===== config.mk =====
export PLATFORM = asap7
export DESIGN_NAME = softmax_result_buffer_16
export DESIGN_NICKNAME = d
export VERILOG_FILES = /design/src/rtl/softmax_result_buffer_16_pkg.sv /design/src/rtl/softmax_frame_ram_16.sv /design/src/rtl/softmax_result_buffer_16.sv
export SDC_FILE = /design/constraint.sdc
export NUM_CORES = 1
export LEC_CHECK = 0
export BUFFER_PORTS_ARGS = -buffer_cell BUFx3_ASAP7_75t_R
export CAP_MARGIN = 25
export CORE_AREA = 1 1 17.4 17.6
export CORNER = BC
export DETAILED_ROUTE_END_ITERATION = 6
export DIE_AREA = 0 0 18.4 18.6
export HOLD_SLACK_MARGIN = 6.0
export PLACE_DENSITY_LB_ADDON = 0.25
export SETUP_SLACK_MARGIN = 40.0
export SLEW_MARGIN = 15
export SYNTH_ARGS = -nofsm -noshare
export SYNTH_HDL_FRONTEND = slang
export SYNTH_SLANG_ARGS = --single-unit

===== constraint.sdc =====
# times in ps, capacitances in fF
create_clock -name clock_i -period 295 [get_ports clock_i]
set_input_delay 44.25 -clock clock_i [delete_from_list [all_inputs] [get_ports clock_i]]
set_output_delay 44.25 -clock clock_i [all_outputs]
set_load 5 [all_outputs]

===== src/rtl/softmax_result_buffer_16_pkg.sv =====
// rtl/softmax_result_buffer_16_pkg.sv - shared types and constants for the softmax result buffer
package softmax_result_buffer_16_pkg;

  typedef enum logic [1:0] {
    IDLE    = 2'd0,
    COLLECT = 2'd1,
    DRAIN   = 2'd2
  } state_e;

  localparam int FRAC_BITS = 15;
  localparam int ONE       = 1 << FRAC_BITS;

  function automatic int idx_width(input int n);
    return (n > 1) ? $clog2(n) : 1;
  endfunction

endpackage


===== src/rtl/softmax_frame_ram_16.sv =====
// rtl/softmax_frame_ram_16.sv - frame register array, one sync write port, one async read port
module softmax_frame_ram_16 #(
  parameter int data_w = 16,
  parameter int depth  = 10,
  parameter int addr_w = 4
) (
  input  logic              clk_i,
  input  logic              we_i,
  input  logic [addr_w-1:0] waddr_i,
  input  logic [data_w-1:0] wdata_i,
  input  logic [addr_w-1:0] raddr_i,
  output logic [data_w-1:0] rdata_o
);

  logic [data_w-1:0] mem_q [depth];

  always_ff @(posedge clk_i) begin
    if (we_i) begin
      mem_q[waddr_i] <= wdata_i;
    end
  end

  assign rdata_o = mem_q[raddr_i];

endmodule


===== src/rtl/softmax_result_buffer_16.sv =====
// rtl/softmax_result_buffer_16.sv - frame buffer with arg-max tracking and valid/ready drain
// Optional sum check on sum_err_o when SOFTMAX_SUM_CHECK_EN is defined.
module softmax_result_buffer_16
  import softmax_result_buffer_16_pkg::*;
#(
  parameter int data_size      = 16,
  parameter int number_of_data = 10,
  parameter int frac_bits      = FRAC_BITS,
  parameter int sum_tol        = 64
) (
  input  logic                                 clock_i,
  input  logic                                 reset_i,
  input  logic [data_size-1:0]                 result_data_i,
  input  logic                                 result_data_valid_i,
  input  logic                                 result_done_i,
  output logic [data_size-1:0]                 out_data_o,
  output logic                                 out_valid_o,
  input  logic                                 out_ready_i,
  output logic                                 out_last_o,
  output logic [idx_width(number_of_data)-1:0] argmax_o,
  output logic                                 argmax_valid_o,
  output logic                                 overflow_o
`ifdef SOFTMAX_SUM_CHECK_EN
  ,
  output logic                                 sum_err_o
`endif
);

  localparam int idx_w = idx_width(number_of_data);
  localparam int cnt_w = $clog2(number_of_data + 1);
  localparam logic [cnt_w-1:0] n_c = cnt_w'(number_of_data);

  state_e                 state_q, state_d;
  logic [cnt_w-1:0]       count_q, count_d;
  logic [cnt_w-1:0]       rd_ptr_q, rd_ptr_d;
  logic [data_size-1:0]   max_q, max_d;
  logic [idx_w-1:0]       argmax_q, argmax_d;
  logic                   argmax_valid_q, argmax_valid_d;
  logic                   overflow_q, overflow_d;

  logic                   accept;
  logic                   drop;
  logic                   last_word;
  logic                   xfer_last;
  logic                   enter_drain;
  logic [data_size-1:0]   ram_rdata;

  // Writes are only possible while a frame slot is free; everything else is dropped.
  assign accept    = result_data_valid_i &&
                     ((state_q == IDLE) || ((state_q == COLLECT) && (count_q != n_c)));
  assign drop      = result_data_valid_i && !accept;
  assign last_word = (rd_ptr_q == count_q - cnt_w'(1));
  assign xfer_last = (state_q == DRAIN) && out_ready_i && last_word;
  assign enter_drain = (state_d == DRAIN) && (state_q != DRAIN);

  softmax_frame_ram_16 #(
    .data_w (data_size),
    .depth  (number_of_data),
    .addr_w (idx_w)
  ) u_ram (
    .clk_i   (clock_i),
    .we_i    (accept),
    .waddr_i (count_q[idx_w-1:0]),
    .wdata_i (result_data_i),
    .raddr_i (rd_ptr_q[idx_w-1:0]),
    .rdata_o (ram_rdata)
  );

  always_ff @(posedge clock_i or posedge reset_i) begin
    if (reset_i) begin
      state_q        <= IDLE;
      count_q        <= '0;
      rd_ptr_q       <= '0;
      max_q          <= '0;
      argmax_q       <= '0;
      argmax_valid_q <= 1'b0;
      overflow_q     <= 1'b0;
    end else begin
      state_q        <= state_d;
      count_q        <= count_d;
      rd_ptr_q       <= rd_ptr_d;
      max_q          <= max_d;
      argmax_q       <= argmax_d;
      argmax_valid_q <= argmax_valid_d;
      overflow_q     <= overflow_d;
    end
  end

  always_comb begin
    state_d = state_q;
    case (state_q)
      IDLE: begin
        if (result_data_valid_i) begin
          state_d = (result_done_i || (number_of_data == 1)) ? DRAIN : COLLECT;
        end
      end
      COLLECT: begin
        if (result_done_i || (accept && (count_q == n_c - cnt_w'(1)))) begin
          state_d = DRAIN;
        end
      end
      DRAIN: begin
        if (xfer_last) begin
          state_d = IDLE;
        end
      end
      default: state_d = IDLE;
    endcase
  end

  always_comb begin
    count_d        = count_q;
    rd_ptr_d       = rd_ptr_q;
    max_d          = max_q;
    argmax_d       = argmax_q;
    overflow_d     = overflow_q | drop;
    argmax_valid_d = enter_drain;
    if (accept) begin
      count_d = count_q + cnt_w'(1);
      // Strict compare keeps the lowest index on ties; the first word always loads.
      if ((state_q == IDLE) || (result_data_i > max_q)) begin
        max_d    = result_data_i;
        argmax_d = count_q[idx_w-1:0];
      end
    end
    if ((state_q == DRAIN) && out_ready_i) begin
      rd_ptr_d = rd_ptr_q + cnt_w'(1);
    end
    if (xfer_last) begin
      count_d  = '0;
      rd_ptr_d = '0;
      max_d    = '0;
    end
  end

  always_comb begin
    out_valid_o    = (state_q == DRAIN);
    out_data_o     = out_valid_o ? ram_rdata : '0;
    out_last_o     = out_valid_o && last_word;
    argmax_o       = argmax_q;
    argmax_valid_o = argmax_valid_q;
    overflow_o     = overflow_q;
  end

`ifdef SOFTMAX_SUM_CHECK_EN
  localparam int acc_w = data_size + $clog2(number_of_data);
  localparam logic [acc_w-1:0] one_c = acc_w'(ONE);
  localparam logic [acc_w-1:0] tol_c = acc_w'(sum_tol);

  logic [acc_w-1:0] acc_q, acc_d;
  logic             sum_err_q, sum_err_d;
  logic [acc_w-1:0] sum_diff;

  always_ff @(posedge clock_i or posedge reset_i) begin
    if (reset_i) begin
      acc_q     <= '0;
      sum_err_q <= 1'b0;
    end else begin
      acc_q     <= acc_d;
      sum_err_q <= sum_err_d;
    end
  end

  // acc_d already includes a word written on the same cycle as the done pulse.
  always_comb begin
    acc_d = acc_q;
    if (accept) begin
      acc_d = ((state_q == IDLE) ? '0 : acc_q) + acc_w'(result_data_i);
    end
    if (xfer_last) begin
      acc_d = '0;
    end
    sum_diff  = (acc_d >= one_c) ? (acc_d - one_c) : (one_c - acc_d);
    sum_err_d = enter_drain ? (sum_diff > tol_c) : sum_err_q;
  end

  assign sum_err_o = sum_err_q;
`endif

endmodule


### Yosys cells after proc, flatten, opt, wreduce, memory -nomap -nowiden

Memory sizes are Yosys's and may differ from the RTL's.
Index checks and enable logic that the tools add are counted.

| cells by class | value |
|---|---|
| add/sub/neg operators | 3 |
| equal/unequal tests | 7 |
| multiplexer cells | 15 |
| magnitude comparators | 1 |
| bitwise operators | 1 |
| reduce and logical (&&, ||, !) cells | 18 |

Operators with widths:

| operator | count |
|---|---|
| two-way mux 16 bit | 4 |
| > comparator 16 bit | 1 |
| two-way mux 4 bit | 4 |
| adder 4 x 1 -> 4 bit (second input constant) | 2 |
| logical AND 1 bit | 8 |
| two-way mux 2 bit | 4 |
| one-hot mux 2 bit (3 select lines) | 1 |
| nonzero test 2 bit | 3 |
| equality test 2 bit (second input constant) | 2 |
| equality test 4 bit | 1 |
| equality test 4 bit (second input constant) | 1 |
| inequality test 4 bit (second input constant) | 1 |
| AND reduction 2 bit | 2 |
| subtractor 4 x 1 -> 4 bit (second input constant) | 1 |
| logical OR 1 bit | 3 |
| equality test 2 x 1 -> 1 bit (second input constant) | 1 |
| logical NOT 2 bit | 1 |
| two-way mux 1 bit | 2 |
| inequality test 2 bit (second input constant) | 1 |
| logical NOT 1 bit | 1 |
| OR 1 bit | 1 |

| word-level totals | value |
|---|---|
| input bits | 21 |
| flip-flop bits (word level) | 32 |
| output and inout port bits | 24 |
| RAM bits | 160 |
| word-level logic and storage cells | 53 |
| memories kept | 1 |

Memories:

| memory | words | bits a word | read ports | clocked after Yosys merged registers in | write ports | line | RTL |
|---|---|---|---|---|---|---|---|
| u_ram.mem_q | 10 | 16 | 1 | 0 | 1 | softmax_frame_ram_16.sv:15 | `logic [data_w-1:0] mem_q [depth];` |

### Longest topological paths before layout

Gate-level depths: netlist of run 1.

| logic depth | value |
|---|---|
| depth after elaboration | 10 |
| depth in mapped cells | 8 |
| depth with buffers taken out | 6 |

### Cells and area by module

A second synthesis of run 1 with hierarchy kept.

| second synthesis, totals | value |
|---|---|
| cell total of the unflattened synthesis | 1038 |
| area, all modules | 141.193 µm² |

Modules (own cells, without submodules):

| module | seq. area each (µm²) | instances | area an instance (µm²) | cells an instance |
|---|---|---|---|---|
| softmax_frame_ram_16 | 46.656 | 1 | 109.554 | 821 |
| softmax_result_buffer_16 | 12.131 | 1 | 31.639 | 217 |

### Worst setup path after synthesis of run 1

No wires, ideal clock.

| timing | value |
|---|---|
| path kind | reg2out |
| from | reg rd_ptr_q[0] |
| to | out out_data_o[5] |
| buffers on the path | 2 |
| arrival | 189.2 ps |
| cell stages (with the launch flop) | 8 |
| required time | 250.8 ps |
| setup slack | 61.5 ps |
| cells stage by stage | DFFASRHQNx1 BUFx2 BUFx2 NAND2x1 OA211x2 OR3x1 AND3x1 OA21x2 |

| on the way | value |
|---|---|
| word-level cells in the longest chain between the ends | 2 |

Ends and longest elaborated chain:

| what | line | RTL |
|---|---|---|
| from (decl) | softmax_result_buffer_16.sv:35 | `logic [cnt_w-1:0] rd_ptr_q, rd_ptr_d;` |
| from (signal assigned) | softmax_result_buffer_16.sv:81 | `rd_ptr_q <= rd_ptr_d;` |
| memory (10 x 16 bit) | - |  |
| two-way mux 16 bit | softmax_result_buffer_16.sv:138 | `out_data_o = out_valid_o ? ram_rdata : '0;` |
| to (decl) | softmax_result_buffer_16.sv:16 | `output logic [data_size-1:0] out_data_o,` |

No other way between the ends.

### Worst setup path in the final report of run 1

| timing | value |
|---|---|
| from | reg rd_ptr_q[0] |
| to | out out_data_o[14] |

Same word-level chain as after synthesis.

==> results.cfg, run 1 <==
[drt]
ant_nets = 0
drc = 0
firstDrtPassIters = 3
wl_um = 2990
drtIter0Drc = 242
wl_per_cell_um = 2.28
avgViaCountPerCell = 7.58
vias = 9943

[worst_setup_path]
cp_slowest_stage_delay_ps = 43
cp.required_ps = 251
slowest_stage = DFFASRHQNx1
crit_chain = BUFx6f -> BUFx12f -> BUFx12f -> NAND2x1 -> OA211x2 -> OR3x1 -> AND3x1 -> OA21x2 -> BUFx6f
cp_data_arrival_time_ps = 268
cp_num_buf_inv = 4
start_kind = flip-flop
setup.worst_path.class = flip-flop to primary output
endpoint_kind = primary output
critPathMaxFanout = 9
crit_family = buffers and inverters

[die]
initial_core_util_pct = 52.7
core-area_sq_um = 269
die_h_um = 18.6
dieArea_sq_um = 342
rows = 61
die_w_um = 18.4
top_level_ports = 45

[yosys]
avgSynthCellArea_sq_um = 0.129
synth_cell_type_count = 36
synth-compound-area-share_pct = 25.4
synth-warning-count = 1
synth_ff_type = DFFHQNx1
synth_cells = 1098
synth_top_cell_by_area = DFFHQNx1
synth_comb_area_leader = compound AO/OA/AOI/OAI gates
ys_seq_elements = 192
synth.area.top_cells = DFFHQNx1 33%, DFFASRHQNx1 8.5%, NAND2x1 8.4%
synth_top_area_share_pct = 32.8
ys_async_sr_fraction_pct = 16.7
synth_fa_ha_area_share_pct = 0.0923
synth_most_common_cell = DFFHQNx1
synth-xor-area-share_pct = 2.07
yosys-top-cells-count = 160 x DFFHQNx1, 136 x NAND2x1, 135 x NOR2x1
ys_seq_area_share_pct = 41.4
syn-cell-area_sq_um = 142
yosys.area_share.simple_pct = 22.7

[place]
place_congestion = 0.545
dp_hpwl_um = 1810
portBuffers = 44

[finish]
multi_input_area_sq_um = 71.6
nets = 1197
final-seq-area_sq_um = 58.8
post-route-util_pct = 59.0
num-fill-cells = 1419
antenna_cells = 0
drive_gt1_share_pct = 31.7
area_delta_synth_final_pct = 11.9

[sta]
clock.fmax_mhz = 3200
holdWs_ps = 8.00
final_hold_viol_count = 0
relSlewSlack_pct = 62.3
post-route-period-util_pct = 106
fin_crit_ps = 312
maxSlewViolCount = 0
fin_skew_ps = 6.24
fin_ws_ps = -17.2
tightestPinTransition_ps = 121
rsz0062_at_grt = true
setup_violations = 17

[global_route]
grt_pass1_vias = 8441
grt_use_total_pct = 10.5
grt_remaining_overflow = 0
grt_pass1_wl_um = 4530
grt_max_degree = 33

[clock_tree]
cts_tree = done
cts_buffer_depth = 2
root_buffer = BUFx4
clkTransAtPathRegs_ps = 15
clk_latency_ps = 66
clock_sinks = 192
cts_max_level = 4
numCtsBuffers = 17

[run]
cap_violations = 0

[power_and_ir_drop]
cellPowerDensity_nw_per_um2 = 40100
ir_drop_mv = 21.2
power_leakage_nw = 97.4

[status]
violations = negative setup slack
outcome = finished, violations left

[hold_path]
hold_path_class = input port to flip-flop
final cells by class:
cell class	instances	area share [%]
clock buffer	24	3.08
clock inverter	8	0.486
inverter	101	2.79
multi-input combinational	709	45.0
sequential	192	37.0
tap	122	2.24
tie	32	0.880
timing repair buffer	123	8.51
per-stage QoR:
stage                     area (sq um)  cells  setup slack [ps]  power, mW  setup TNS [ps]
after global routing               159   1311             -22.8       6.55            -330
after global placement             147   1235              35.6       5.22               0
final                              159   1311             -17.2       6.37            -221
after detailed placement           147   1235              35.8       5.23               0
after floorplan                    143   1129              61.5       4.86               0
after CTS                          158   1302             -14.6       6.32            -196
timing repair:
item,CTS,global route
setup endpoints to repair,31,23
resized for setup,53,11
endpoints found under the hold margin,47,2
setup buffers,15,8
hold buffers,12,1
pin swaps,5,8
cloned,8,0
layout by cell type (no fill, tap or decap), types with 8 or more instances in the layout:
cell	count
DFFHQNx1	160
NAND2x1	135
NOR2x1	134
AO21x1	125
INVx1	100
OA21x2	85
OA211x2	84
BUFx3	73
OR3x1	38
DFFASRHQNx1	32
TIEHIx1	32
BUFx6f	28
AO211x2	20
AND3x1	20
BUFx10	16
BUFx2	14
AND2x2	9
XNOR2x2	8
power breakdown:
part / internal [mW] / switching, mW / leakage [nW]
clock network: 0.480 / 0.390 / 5.26
registers: 1.88 / 0.411 / 27.1
logic: 1.80 / 1.42 / 65.0
worst register-to-register path, stage by stage (launching register included):
cell,delay [ps]
DFFASRHQNx1,56
XNOR2x1,22
OR5x1,37
OR5x1,30
OAI21x1,27
AOI21x1,24
BUFx3,28
OA21x2,25
cell families after synthesis:
logic type,after synthesis
buffers and inverters,196
AO/OA/AOI/OAI,329
other,1
XOR/XNOR,18
adder cells (fa/ha/maj),1
AND/OR/NAND/NOR,361
flip-flops,192
flip-flops by register name, summed over array words and instances, names as in the netlist:
name / count
argmax_o: 4
overflow_o: 1
argmax_valid_o: 1
rd_ptr_q: 4
max_q: 16
state_q: 2
u_ram.mem_q: 160
count_q: 4
worst paths after layout:
kind	from	end	slack, ps	cells after the start
setup / recovery	rd_ptr_q[0]	out_data_o[14]	-17	9
hold / removal	result_data_i[1]	u_ram.mem_q[1][1]	8	2
setup reg to reg	max_q[4]	argmax_o[0]	44	7
hold reg to reg	overflow_o	overflow_o	38	1
max in group asynchronous	reset_i	max_q[9]	210	4
min in group asynchronous	reset_i	argmax_valid_o	18	3
per-layer routing:
layer	wire length (um)	GRT usage, %	vias to the layer above	share of wire, %
M2	1180	25.9	5533	39
M4	313	1.96	45	10
M1	-	-	3777	-
M5	49	2.19	0	1.6
M3	1450	21.1	588	48
M6	0	0	0	0
M7	0	0	-	0
No activity file was read; power rests on OpenSTA's default activity.
==> inputs of run 2 (changes only) <==
--- a/config.mk
+++ b/config.mk
@@ -12,6 +12,7 @@
 export DETAILED_ROUTE_END_ITERATION = 6
 export DIE_AREA = 0 0 18.4 18.6
 export HOLD_SLACK_MARGIN = 6.0
+export MAX_ROUTING_LAYER = M5
 export PLACE_DENSITY_LB_ADDON = 0.25
 export SETUP_SLACK_MARGIN = 40.0
 export SLEW_MARGIN = 15
==> constraint.sdc (replaced) <==
# times in ps, capacitances in fF
create_clock -name clock_i -period 320 [get_ports clock_i]
set_input_delay 48 -clock clock_i [delete_from_list [all_inputs] [get_ports clock_i]]
set_output_delay 48 -clock clock_i [all_outputs]
set_load 5 [all_outputs]
==> results.cfg, run 2 (same netlist as run 1, synthesis figures left out) <==
[status]
outcome = complete, no violations

[die]
initial_core_util_pct = 52.7
die_w_um = 18.4
die_h_um = 18.6
rows = 61
top_level_ports = 45
core-area_sq_um = 269
dieArea_sq_um = 342

[global_route]
gr-usage-m3_pct = 21.3
grt_pass1_vias = 8392
grt-busiest-layer = M2
grtUsagem2_pct = 25.2
grt_pass1_wl_um = 4490
grt_use_total_pct = 13.4
grtUsagem4_pct = 1.90
grt_remaining_overflow = 0
grt_max_degree = 37

[finish]
largest_reg_flops = 160
area_delta_synth_final_pct = 9.96
nets = 1170
final_cell_mix = 160 x DFFHQNx1, 136 x NAND2x1, 134 x NOR2x1
drive_gt1_share_pct = 30.4
max_flop_register = u_ram.mem_q
num-fill-cells = 1394
antenna_cells = 0
reg_top3 = u_ram.mem_q (160), max_q (16)
finalInstanceArea_sq_um = 156
final_common_cell = DFFHQNx1

[clock_tree]
cts_tree = done
cts_max_level = 4
clock_sinks = 192
numCtsBuffers = 17
cts_buffer_depth = 2
clkTransAtPathRegs_ps = 19
root_buffer = BUFx4
clk_latency_ps = 65

[drt]
routed-wl-m4_um = 255
drtIter0Drc = 176
wl_um = 2930
wl_per_cell_um = 2.28
vias = 9566
m3WireLength_um = 1460
ant_nets = 0
wl_m2_um = 1170
drc = 0
avgViaCountPerCell = 7.45
firstDrtPassIters = 4

[worst_setup_path]
slowest_stage = DFFASRHQNx1
crit_family = buffers and inverters
cp_num_buf_inv = 3
start_kind = flip-flop
rr_worst_depth = 7
critPathMaxFanout = 10
endpoint_kind = primary output
cp.depth = 8
r2r_slack_ps = 62
cp_data_arrival_time_ps = 266
cp_slowest_stage_delay_ps = 46
setup.worst_path.class = flip-flop to primary output
cp_common_cell = BUFx6f
crit_chain = BUFx6f -> BUFx12f -> NAND2x1 -> OA211x2 -> OR3x1 -> AND3x1 -> OA21x2 -> BUFx6f
cp.required_ps = 272

[sta]
tightestPinTransition_ps = 135
relSlewSlack_pct = 57.8
fin_ws_ps = 6.45
setup_violations = 0
final_hold_viol_count = 0
holdWs_ps = 8.59
maxSlewViolCount = 0
rsz0062_at_grt = true
fin_setup_tns_ps = 0
fin_crit_ps = 314
fin_skew_ps = 5.78
clock.fmax_mhz = 3190
post-route-period-util_pct = 98.0

[power_and_ir_drop]
ir_drop_mv = 17.9
power.total_mw = 5.71
cellPowerDensity_nw_per_um2 = 36500
power_leakage_nw = 93.7

[place]
portBuffers = 44
place_congestion = 0.606
dp_hpwl_um = 1840
pre_cts_ws_ps = 59.6
dpl-instance-area_sq_um = 147

[hold_path]
hold_path_class = input port to async pin

[run]
cap_violations = 0
[run 2: cell types whose count changed in the layout (fill, tap and decap cells not counted), moves of 2 or more]
cell and change:
BUFx12f -2, BUFx2 -10, BUFx3 -4, BUFx6f -11, CKINVDCx5p33 +3, INVx1 -3
INVx3 +2
[run 2: path summary, 6_finish.rpt]
path,to,startpoint
min in group clock_i,u_ram.mem_q[3][5],result_data_i[5]
max in group asynchronous,max_q[9],reset_i
worst min-delay path,overflow_o,reset_i
worst max-delay path,out_data_o[8],rd_ptr_q[0]
worst max register to register,u_ram.mem_q[9][13],count_q[1]
worst min register to register,overflow_o,overflow_o
[run 2: routing by layer]
| layer | up-vias | share of wire (%) |
|---|---|---|
| M5 | 0 | 1.3 |
| M3 | 466 | 50 |
| M7 | - | 0 |
| M6 | 0 | 0 |
| M1 | 3721 | - |
| M2 | 5339 | 40 |
| M4 | 40 | 8.7 |
[run 2: metrics by stage]
step,cells,utilization [%]
2_1_floorplan,1129,-
3_3_place_gp,1232,54.4
3_5_place_dp,1232,54.4
4_1_cts,1279,57.7
5_1_grt,1284,58.0
6_report,1284,58.0
[run 2: cell type report]
class	count	area [sq um]	area share (%)
inverters	101	4.49	2.87
tie cells	32	1.40	0.896
flip-flops and latches	192	58.8	37.6
clock inverters	12	2.35	1.50
multi-input cells	709	71.6	45.8
clock buffers	20	4.07	2.60
repair buffers	96	10.0	6.43
well taps	122	3.56	2.28
[run 2: repair_timing]
item,4_1_cts,5_1_grt
setup buffers,10,3
resized for setup,31,14
pin swaps,3,0
cloned,2,1
endpoints found under the setup margin,18,17
hold buffers,3,1
hold endpoints to repair,3,1
[run 2: power breakdown]
part	internal [mW]	switching (mW)	leakage, nW
clock network	0.387	0.386	4.99
logic	1.55	1.27	61.6
registers	1.73	0.380	27.1
total	3.67	2.04	93.7
==> inputs of run 3 (changes only) <==
==> constraint.sdc (replaced) <==
# times in ps, capacitances in fF
create_clock -name clock_i -period 320 [get_ports clock_i]
set_input_delay 48 -clock clock_i [delete_from_list [all_inputs] [get_ports clock_i]]
set_output_delay 48 -clock clock_i [all_outputs]
set_load 2 [all_outputs]
==> results.cfg, run 3 (same netlist as run 1, synthesis figures left out) <==
[drt]
vias = 9611
drtIter0Drc = 218
wl_per_cell_um = 2.31
avgViaCountPerCell = 7.45
ant_nets = 0
wl_um = 2980
firstDrtPassIters = 4
drc = 0

[sta]
fin_skew_ps = 5.23
relSlewSlack_pct = 60.0
post-route-period-util_pct = 97.8
maxSlewViolCount = 0
tightestPinTransition_ps = 128
final_hold_viol_count = 0
setup_violations = 0
fin_crit_ps = 313
clock.fmax_mhz = 3200
rsz0062_at_grt = true

[power_and_ir_drop]
pwr-share-clk_pct = 13.2
p_sw_mw = 1.99
ir_drop_mv = 14.5
p_comb_share_pct = 49.7
switching_share_pct = 35.1
cellPowerDensity_nw_per_um2 = 36000
power_leakage_nw = 95.2
power.total_mw = 5.67
internal-power_mw = 3.68
p_seq_share_pct = 37.1

[clock_tree]
cts_max_level = 4
cts_buffer_depth = 2
clkTransAtPathRegs_ps = 18
root_buffer = BUFx4
numCtsBuffers = 17
clk_latency_ps = 65
cts_tree = done
clock_sinks = 192

[worst_setup_path]
crit_start = rd_ptr_q[0]
endpoint_kind = primary output
crit-reg2reg-launch = state_q[1]
cp_data_arrival_time_ps = 265
setup.worst_path.class = flip-flop to primary output
r2r_end = max_q[9]
start_kind = flip-flop
cp.required_ps = 272
setup.worst_path.end = out_data_o[14]
rr_worst_depth = 6
r2r_slack_ps = 58
critPathMaxFanout = 16

[place]
dp_hpwl_um = 1770
portBuffers = 44
place_congestion = 0.592

[run]
cap_violations = 0

[status]
outcome = complete, no violations

[finish]
max_flop_register = u_ram.mem_q
post-route-util_pct = 58.5
antenna_cells = 0
nets = 1176
drive_gt1_share_pct = 30.6
final_cell_mix = 160 x DFFHQNx1, 134 x NOR2x1, 133 x NAND2x1
largest_reg_flops = 160
final_common_cell = DFFHQNx1
num-fill-cells = 1357
reg_top3 = u_ram.mem_q (160), max_q (16)
area_delta_synth_final_pct = 10.9

[die]
die_h_um = 18.6
initial_core_util_pct = 52.7
top_level_ports = 45
die_w_um = 18.4
rows = 61
dieArea_sq_um = 342
core-area_sq_um = 269

[global_route]
grt_max_degree = 34
grt_pass1_wl_um = 4590
grt_use_total_pct = 13.8
grt_remaining_overflow = 0
grt_pass1_vias = 8555

[hold_path]
hold_path_class = input port to flip-flop
-- run 3: changes by cell type in the layout (fill, tap and decap cells not counted), moves of 3 or more --
cell / before / now
BUFx16f: 0 / 4
BUFx3: 69 / 79
BUFx6f: 17 / 7
INVx1: 97 / 101
INVx2: 3 / 0
INVx3: 3 / 0
NAND2x1: 136 / 133
NAND2x2: 0 / 3
-- run 3: metal layers --
| layer | routed length [um] | GRT usage, % |
|---|---|---|
| M4 | 316 | 1.91 |
| M5 | 46 | 1.94 |
| M7 | 0 | - |
| M2 | 1140 | 25.2 |
| M3 | 1470 | 22.2 |
| M6 | 0 | - |
-- run 3: per-stage QoR --
step | hold WS [ps] | std cells | setup slack (ps) | cell area [sq um] | setup TNS [ps]
floorplan | 35.8 | 1129 | 87.3 | 143 | 0
global placement | 36.9 | 1230 | 48.1 | 147 | 0
detailed placement | 37.3 | 1230 | 46.5 | 147 | 0
CTS | 7.08 | 1289 | 8.28 | 157 | 0
global route | 6.37 | 1290 | -0.651 | 158 | -1.66
finish | 7.46 | 1290 | 7.10 | 158 | 0
-- run 3: worst max-delay path: stages, from the launching register on --
cell,delay [ps]
DFFASRHQNx1,46
BUFx6f,21
BUFx16f,23
NAND2x1,7
OA211x2,27
OR3x1,21
AND3x1,15
OA21x2,18
BUFx3,14
-- run 3: worst min-delay path by stage --
stage,startpoint,endpoint,slack [ps],cells after the start
after floorplan,overflow_o,overflow_o,36,1
after global placement,overflow_o,overflow_o,37,1
after detailed placement,overflow_o,overflow_o,37,1
after CTS,out_ready_i,rd_ptr_q[0],7,3
after global routing,out_ready_i,rd_ptr_q[0],6,3
final,result_data_i[5],u_ram.mem_q[1][5],7,2
-- run 3: area by class of cell --
type	count	area, sq um	area share, %
clock buffer	18	3.44	2.18
clock inverter	14	2.70	1.71
inverter	101	4.42	2.80
multi-input combinational	709	71.7	45.5
sequential	192	58.8	37.3
tap	122	3.56	2.26
tie	32	1.40	0.888
timing repair buffer	102	11.5	7.32
-- run 3: repair_timing --
item                                    in CTS  in global routing
gates cloned                                10                  1
setup buffers                               14                  0
resized for setup                           21                  2
hold buffers                                 3                  0
endpoints found under the setup margin      18                 17
pin swaps                                    3                  9
hold endpoints to repair                     3                  0
-- run 3: power groups by stage --
stage                     registers (mW)  clock network (mW)  logic (mW)
after floorplan                     2.10                   0        2.29
after global placement              2.15                   0        2.56
after detailed placement            2.15                   0        2.57
after CTS                           2.10               0.749        2.80
after global routing                2.13               0.772        2.93
final                               2.11               0.746        2.82
